<file path="src/rtl/ip_axi_pkg.sv">
// Shared AXI slave constants: response codes, read-path state encodings and
// the AxSIZE decode helper.
package ip_axi_pkg;

  localparam logic [1:0] RESP_OKAY   = 2'b00;
  localparam logic [1:0] RESP_DECERR = 2'b11;

  typedef enum logic [1:0] {
    RD_IDLE = 2'b00,
    RD_REQ  = 2'b01,
    RD_DATA = 2'b10
  } rd_state_t;

  function automatic logic [7:0] size_to_bytes(input logic [2:0] size);
    return 8'd1 << size;
  endfunction

endpackage

</file>
<file path="src/rtl/axi_rd_skid_buf.sv">
// Two-entry first-word-fall-through buffer holding {rdata, rresp, rlast}.
// A push into an empty buffer is visible at the head in the same cycle.
module axi_rd_skid_buf #(
  parameter int unsigned WIDTH = 67
) (
  input  logic             clock,
  input  logic             reset,
  input  logic             push,
  input  logic [WIDTH-1:0] push_data,
  input  logic             pop,
  output logic [WIDTH-1:0] head_data,
  output logic             head_valid,
  output logic [1:0]       count
);

  logic [WIDTH-1:0] mem [2];
  logic             wr_ptr;
  logic             rd_ptr;
  logic             bypass;

  // Empty buffer pushed and popped together: the beat never lands in storage.
  assign bypass     = push && pop && (count == 2'd0);
  assign head_valid = (count != 2'd0) || push;
  assign head_data  = (count != 2'd0) ? mem[rd_ptr] : push_data;

  always_ff @(posedge clock) begin
    if (push && !bypass) mem[wr_ptr] <= push_data;
  end

  always_ff @(posedge clock or posedge reset) begin
    if (reset) begin
      wr_ptr <= 1'b0;
      rd_ptr <= 1'b0;
      count  <= 2'd0;
    end else begin
      if (push && !bypass) wr_ptr <= ~wr_ptr;
      if (pop && (count != 2'd0)) rd_ptr <= ~rd_ptr;
      count <= count + {1'b0, push} - {1'b0, pop};
    end
  end

endmodule

</file>
<file path="src/rtl/axi_slave_read_fifo.sv">
// AXI4 read-channel responder: one AR burst at a time, beats popped from the
// FIFO read port and returned on R through a two-entry skid buffer.
module axi_slave_read_fifo
  import ip_axi_pkg::*;
#(
  parameter int unsigned UNIQUE_ID_SZ    = 3,
  parameter int unsigned ADDR_WIDTH      = 64,
  parameter int unsigned DATA_WIDTH      = 64,
  parameter int unsigned FIFO_ADDR_SHIFT = 7,
  parameter int unsigned FIFO_ADDR_WIDTH = 25,
  parameter int unsigned MEM_ADDR_SHIFT  = 7,
  parameter int unsigned MEM_ADDR_WIDTH  = 25
) (
  input  logic                       clock,
  input  logic                       reset,
  output logic                       arready,
  input  logic                       arvalid,
  input  logic [ADDR_WIDTH-1:0]      araddr,
  input  logic [7:0]                 arlen,
  input  logic [2:0]                 arsize,
  input  logic [UNIQUE_ID_SZ-1:0]    arid,
  output logic                       rvalid,
  input  logic                       rready,
  output logic [DATA_WIDTH-1:0]      rdata,
  output logic [1:0]                 rresp,
  output logic                       rlast,
  output logic [UNIQUE_ID_SZ-1:0]    rid,
  input  logic                       fifo_empty,
  input  logic                       fifo_underflow,
  input  logic [DATA_WIDTH-1:0]      data_from_fifo,
  output logic                       fifo_pop,
  output logic [FIFO_ADDR_WIDTH-1:0] read_addr,
  output logic [MEM_ADDR_WIDTH-1:0]  read_addr_mem,
  output logic [12:0]                read_byte_sz,
  output logic                       read_req
);

  localparam int unsigned BUF_W = DATA_WIDTH + 3;

  rd_state_t        state;
  logic [8:0]       pop_cnt;
  logic [8:0]       beat_cnt;
  logic             pop_d;
  logic             pop_last_d;
  logic             r_hs;
  logic             buf_valid;
  logic [1:0]       buf_count;
  logic [BUF_W-1:0] buf_in;
  logic [BUF_W-1:0] buf_head;

  assign arready  = (state == RD_IDLE);
  assign read_req = (state == RD_REQ);
  assign r_hs     = buf_valid && rready;
  assign rvalid   = buf_valid;

  // Credit: beats held in the buffer plus the one still in flight from the FIFO.
  assign fifo_pop = (state == RD_DATA) && (pop_cnt != 9'd0) && !fifo_empty &&
                    (({1'b0, buf_count} + {2'b00, pop_d}) < 3'd2);

  assign buf_in = {data_from_fifo, fifo_underflow ? RESP_DECERR : RESP_OKAY, pop_last_d};

  always_comb begin
    {rdata, rresp, rlast} = buf_valid ? buf_head : '0;
  end

  axi_rd_skid_buf #(
    .WIDTH(BUF_W)
  ) u_skid (
    .clock     (clock),
    .reset     (reset),
    .push      (pop_d),
    .push_data (buf_in),
    .pop       (r_hs),
    .head_data (buf_head),
    .head_valid(buf_valid),
    .count     (buf_count)
  );

  always_ff @(posedge clock or posedge reset) begin
    if (reset) begin
      state         <= RD_IDLE;
      pop_cnt       <= '0;
      beat_cnt      <= '0;
      rid           <= '0;
      read_addr     <= '0;
      read_addr_mem <= '0;
      read_byte_sz  <= '0;
      pop_d         <= 1'b0;
      pop_last_d    <= 1'b0;
    end else begin
      pop_d      <= fifo_pop;
      pop_last_d <= fifo_pop && (pop_cnt == 9'd1);
      case (state)
        RD_IDLE: begin
          if (arvalid) begin
            rid           <= arid;
            pop_cnt       <= {1'b0, arlen} + 9'd1;
            beat_cnt      <= {1'b0, arlen} + 9'd1;
            read_addr     <= FIFO_ADDR_WIDTH'(araddr >> FIFO_ADDR_SHIFT);
            read_addr_mem <= MEM_ADDR_WIDTH'(araddr >> MEM_ADDR_SHIFT);
            read_byte_sz  <= ({5'd0, arlen} + 13'd1) * {5'd0, size_to_bytes(arsize)};
            state         <= RD_REQ;
          end
        end
        RD_REQ: state <= RD_DATA;
        RD_DATA: begin
          if (fifo_pop) begin
            pop_cnt       <= pop_cnt - 9'd1;
            read_addr_mem <= read_addr_mem + MEM_ADDR_WIDTH'(1);
          end
          if (r_hs) begin
            beat_cnt <= beat_cnt - 9'd1;
            if (beat_cnt == 9'd1) state <= RD_IDLE;
          end
        end
        default: state <= RD_IDLE;
      endcase
    end
  end

endmodule
</file>
<file path="config.mk">
export PLATFORM = asap7
export DESIGN_NAME = axi_slave_read_fifo
export DESIGN_NICKNAME = d
export VERILOG_FILES = /design/src/rtl/ip_axi_pkg.sv /design/src/rtl/axi_rd_skid_buf.sv /design/src/rtl/axi_slave_read_fifo.sv
export SDC_FILE = /design/constraint.sdc
export NUM_CORES = 1
export LEC_CHECK = 0
export ABC_CLOCK_PERIOD_IN_PS = 740
export BUFFER_PORTS_ARGS = -buffer_cell BUFx4_ASAP7_75t_R
export CAP_MARGIN = 20
export CORE_UTILIZATION = 25
export CORNER = BC
export DETAILED_ROUTE_END_ITERATION = 7
export PLACE_DENSITY = 0.43
export SYNTH_ARGS = -nofsm -noshare
export SYNTH_HDL_FRONTEND = slang
export SYNTH_SLANG_ARGS = --single-unit
</file>
<file path="constraint.sdc">
# times in ps, capacitances in fF
create_clock -name clock -period 740 [get_ports clock]
set_input_delay 222 -clock clock [delete_from_list [all_inputs] [get_ports clock]]
set_output_delay 222 -clock clock [all_outputs]
set_load 1 [all_outputs]
</file>
==> Yosys cells after proc, flatten, opt, wreduce, memory -nomap -nowiden <==
Memory sizes are Yosys's and may differ from the RTL's.
Cells that the tools add are included.
{ "word_totals": {"latchBits": 0, "reg_bits": 92, "rom_bits": 0, "input_bits": 148, "mem_bits_rw": 134, "n_memories": 1, "word_cells": 72} }
{ "mem_list": {"columns": ["name", "depth", "word_bits", "read_ports", "rd_ports_with_merged_regs", "write_ports", "line_no", "rtl"], "rows": [
  ["u_skid.mem", 2, 67, 1, 0, 1, "axi_rd_skid_buf.sv:16", "logic [WIDTH-1:0] mem [2];"]
]} }
{ "op_classes": {"multipliers": 1, "n_lt_le_gt_ge": 1, "n_div": 0, "n_addsub": 8, "n_bitwise": 2, "eq_ne": 8, "muxes": 17, "n_reduce_logical": 21, "shift": 1} }
{ "ops": {"columns": ["operator", "count"], "rows": [
  ["67-bit 2-to-1 mux", 2],
  ["25-bit 2-to-1 mux", 2],
  ["25-bit one-hot mux with 2 select lines", 1],
  ["9-bit one-hot mux with 2 select lines", 2],
  ["9-bit 2-to-1 mux", 3],
  ["25-bit by 1-bit adder with 25-bit output (second input constant)", 1],
  ["8-bit by 1-bit adder with 9-bit output (second input constant)", 2],
  ["9-bit by 1-bit == test with 1-bit output (second input constant)", 2],
  ["9-bit by 1-bit subtractor with 9-bit output (second input constant)", 2],
  ["9-bit by 8-bit multiplier with 13-bit output", 1],
  ["1-bit logical AND", 9],
  ["3-bit AND reduction", 3],
  ["9-bit nonzero test", 1],
  ["2-bit 2-to-1 mux", 4],
  ["1-bit by 3-bit left shift with 8-bit output (first input constant)", 1],
  ["2-bit by 1-bit inequality test with 1-bit output (second input constant)", 3],
  ["2-bit one-hot mux with 3 select lines", 1],
  ["2-bit logical NOT", 2],
  ["2-bit nonzero test", 2],
  ["2-bit by 1-bit adder with 3-bit output", 1],
  ["3-bit by 2-bit less-than comparator with 1-bit output (second input constant)", 1],
  ["2-bit by 1-bit adder with 2-bit output", 1],
  ["2-bit by 1-bit == test with 1-bit output (second input constant)", 1],
  ["2-bit == test (second input constant)", 1],
  ["other kinds (7)", 10]
]} }

==> Longest topological paths before layout <==
{ "depth": {"ltp_word": 9, "mapped_depth": 8, "mapped_depth_nobuf": 6} }

==> Modules after synthesis <==
From an unflattened synthesis, not the netlist that was laid out.
{ "hier_totals": {"cells_unflattened": 1529, "area_unflattened_um2": 188.242} }
{ "by_module_without_submodules": {"columns": ["mod", "instances", "seq_area_each_um2", "area_each_um2", "cells_per_inst"], "rows": [
  ["axi_rd_skid_buf", 1, 40.591, 100.427, 851],
  ["axi_slave_read_fifo", 1, 33.359, 87.815, 678]
]} }

==> Worst setup path before layout <==
Ideal clock, no wire load.
{ "synth_path": {"path_kind": "input to output", "from": "input port fifo_empty", "to": "output port fifo_pop", "stages": 3, "path_slack_ps": 246.5, "n_path_buf": 0, "arrival_ps": 271.5, "path_cell_list": "INVx1 -> AND4x1 -> AND2x2"} }
{ "synth_between": {"elab_chain_len": 3} }
{ "synth_rtl": {"columns": ["element", "line_no", "rtl"], "rows": [
  ["start, declared", "axi_slave_read_fifo.sv:28", "input logic fifo_empty,"],
  ["1-bit logical NOT", "axi_slave_read_fifo.sv:57", "assign fifo_pop = (state == RD_DATA) && (pop_cnt != 9'd0) && !fifo_empty &&"],
  ["1-bit logical AND (2 in a row)", "axi_slave_read_fifo.sv:57", null],
  ["end, declared", "axi_slave_read_fifo.sv:31", "output logic fifo_pop,"]
]} }
No other way between the ends.

==> Worst setup path after layout <==
{ "layout_path": {"from": "register u_skid.count[0]", "to": "output port rdata[56]"} }
{ "layout_between": {"elab_chain_len": 3, "word_cells_on_any_way": 4} }
{ "layout_rtl": {"columns": ["element", "line_no", "rtl"], "rows": [
  ["start, declared", "axi_rd_skid_buf.sv:13", "output logic [1:0] count"],
  ["start signal, assigned", "axi_rd_skid_buf.sv:38", "count <= count + {1'b0, push} - {1'b0, pop};"],
  ["2-bit nonzero test *", "axi_rd_skid_buf.sv:23, axi_rd_skid_buf.sv:24", null],
  ["67-bit 2-to-1 mux / 1-bit logical OR (equally long branches)", "axi_rd_skid_buf.sv:24, axi_rd_skid_buf.sv:23", null],
  ["67-bit 2-to-1 mux *", "axi_slave_read_fifo.sv:63", "{rdata, rresp, rlast} = buf_valid ? buf_head : '0;"],
  ["end, declared", "axi_slave_read_fifo.sv:24", "output logic [DATA_WIDTH-1:0] rdata,"]
]} }
Mark *: on every way between the ends. The rest lies on a longest branch, timed or not.

==> metrics.md <==
| Metric | Value |
|---|---|
| # IOs | `285` |
| Final worst-path setup slack | `199.0 ps` |
| Slowest-stage cell, CP | `AND2x2` |
| CTS tree | `done` |
| Critical path, cell by cell | `AND2x2 -> AND3x1 -> AO21x1 -> BUFx4` |
| Via density per instance | `6.966` |
| Hold EP | `read_byte_sz[0]` |
| CP max stage delay | `85 ps` |
| Clk pin slew, worst setup/hold paths | `14 ps` |
| HP Class | `reg2reg` |
| Post_cts resized | `0` |
| Hold WS | `38.23 ps` |
| Final Setup Violations | `0` |
| First-pass GRT wire length | `7.357 mm` |
| CTS H-Tree Depth | `1` |
| Residual DRC | `0` |
| Cell variety after synth | `35` |
| FILL cells | `3422` |
| Kind of critical path | `reg2out` |
| Worst reg2reg endpoint | `u_skid.mem[0][0]` |
| CTS root buffer | `BUFx8` |
| Sink Count | `224` |
| WL final | `5.020 mm` |
| WP buf/inv | `1` |
| Core outline area | `715.9 um^2` |
| Max-Cap Viols | `0` |
| Pre-CTS setup slack | `202.9 ps` |
| Initial Util | `0.2519` |
| Max Fclk | `1.848 GHz` |
| Worst VDD drop | `0.003854 V` |
| RR Startpoint | `pop_d` |
| Worst slew pin tran | `228.9 ps` |
| DR vias | `13690` |
| Post-DP HPWL | `3.401 mm` |
| Pleak | `121.2 nW` |
| WP data arrival | `319 ps` |
| Vias in the first global route | `12310` |
| Hold_buf cts | `0` |
| Rows | `99` |
| Slew headroom | `0.2846` |
| Kind of end point of the critical path | `output port` |
| Hold Path Depth | `1` |
| PwrDens | `13580 nW/um^2` |
| Clock Tree Buf Depth | `3` |
| Total gr overflow | `0` |
| Die area | `832.7 um^2` |
| Worst Path Required | `518 ps` |
| Per-cell routed wire length | `2.555 um` |
| Fin Setup TNS | `0 ps` |
| Number of diodes | `0` |
| Mapped cell area | `180.3 um^2` |
| GRT Total Usage | `0.06986` |
| Synth Warn # | `1` |
| R2R depth | `5` |
| Mapped Cells | `1450` |
| R2R Setup Slk | `326 ps` |
| First-pass iteration count of the detailed router | `3` |
| Final clock skew | `5.788 ps` |
| Post-CTS Setup Inserts | `0` |
| Final hold vios | `0` |
| Drt initial violations | `285` |
| Final GP Congestion | `0.5429` |
| DRT antenna net count | `0` |
| Final cycle utilization of the critical path | `0.7311` |
| CP Launch Type | `register` |
| Post-synthesis sequential area ratio | `0.4069` |
| RSZ-0062 raised after global routing | `no` |
| Nets | `1857` |
| Tmin final | `541.0 ps` |
| Area delta synth->final | `19.46%` |
| CP delay by family, top | `simple AND/OR/NAND/NOR gates` |
| Commonest non-fill, non-tap cell in the layout | `AO21x1` |
| Num CTS Buffers | `15` |
| Syn Area/Cell | `0.1244 um^2` |
| Slew Viols, Final | `0` |
| Die H | `28.86 um` |
| Status | `complete, no violations` |
| Worst min-delay path startpoint | `read_byte_sz[0]` |
| Clock latency on the worst-skew pair | `64 ps` |
| Yosys reg bits | `224` |
| Largest net degree at the start of global routing | `107` |
| Share of cells above drive strength 1 | `0.2638` |
| Die X | `28.86 um` |
| Commonest non-fill, non-tap cells in the layout | `AO21x1 (313), BUFx4 (245), NOR2x1 (204), INVx1 (163), DFFHQNx1 (132)` |
| Port Buffer Count | `245` |
| Critical path fanouts, max | `68` |
## Yosys cell counts (all sizes together)
cell type,n,area (um^2)
OR3,31,2.799
OR2,37,3.237
OR4,14,1.473
OA31,2,0.4374
AND4,13,1.327
OA22,5,0.7290
AO221,3,0.4374
BUF,107,8.238
TIEHI,1,0.04374
NAND2,27,2.362
NOR2,205,17.93
OAI22,17,2.479
AOI22,27,3.937
AND2,24,2.100
OR5,8,0.9331
AO21,313,27.38
AND3,83,7.261
OA222,2,0.3499
OA211,16,1.866
AOI211,3,0.5249
AOI21,17,1.983
AO32,5,0.5832
XOR2,2,0.3208
INV,165,7.217
OA21,64,6.532
XNOR2,9,1.443
OAI21,21,2.449
DFFHQN,132,38.49
DFFASRHQN,92,34.88
AND5,5,0.5832
## worst max path at each step
stage	endpoint	cells past startpoint	slack [ps]	start
finish	rdata[56]	4	199	u_skid.count[0]
floorplan	fifo_pop	3	246	fifo_empty
CTS	rlast	4	189	u_skid.count[0]
global route	rdata[33]	4	184	pop_d
detailed placement	fifo_pop	5	203	fifo_empty
global placement	fifo_pop	5	203	fifo_empty
## final cells by class
type	instances	area, um^2	share of cell area
Tie cell	92	4.024	0.01868
Clock inverter	4	0.3645	0.001692
Clock buffer	21	5.059	0.02349
Multi-Input combinational cell	953	91.58	0.4251
Sequential cell	224	73.37	0.3406
Inverter	165	7.246	0.03364
Timing Repair Buffer	258	26.55	0.1232
Tap cell	248	7.232	0.03357
## cell families (layout without fill, tap and decap cells)
kind of cell,after synthesis,after routing,synth area share
compound gates,495,495,0.2755
xor+xnor,11,11,0.009783
buf+inv,272,448,0.08571
flops,224,224,0.4069
other cells,1,92,0.0002426
simple gates,447,447,0.2219
## metal layers
layer  routed length (um)  GRT usage
M2                   2178     0.1715
M3                   2228     0.1313
M4                    427    0.02270
M5                    186    0.01711
M6                      0          0
M7                      0          0
## stage by stage
stage                     instances  area [um^2]  utilization  total power, mW
after floorplan                1541        184.3            -            2.179
after global placement         1938        209.6       0.2928            2.579
after detailed placement       1940        210.0       0.2933            2.587
after CTS                      1965        215.4       0.3009            2.954
after global routing           1965        215.4       0.3009            3.046
final                          1965        215.4       0.3009            2.925
## worst register-to-register path, stage by stage, from the launching register on
cell	delay [ps]
DFFASRHQNx1	64
INVx2	86
OA211x2	131
BUFx6f	50
NAND2x1	55
OA21x2	18
## state kept, by name, summed over array words and instances (netlist names)
signal and flops:
beat_cnt 9, pop_cnt 9, pop_d 1, pop_last_d 1, read_addr 25, read_addr_mem 25, read_byte_sz 13, rid 3
state 2, u_skid.count 2, u_skid.mem 132, u_skid.rd_ptr 1, u_skid.wr_ptr 1
## power breakdown
| part | internal [mW] | total, mW | switching [mW] | leakage (nW) |
|---|---|---|---|---|
| clock network | 0.190 | 0.365 | 0.175 | 5.18 |
| registers | 0.859 | 1.06 | 0.202 | 31.4 |
| logic | 0.812 | 1.50 | 0.686 | 84.7 |
Power figures use the tool's default switching activity.
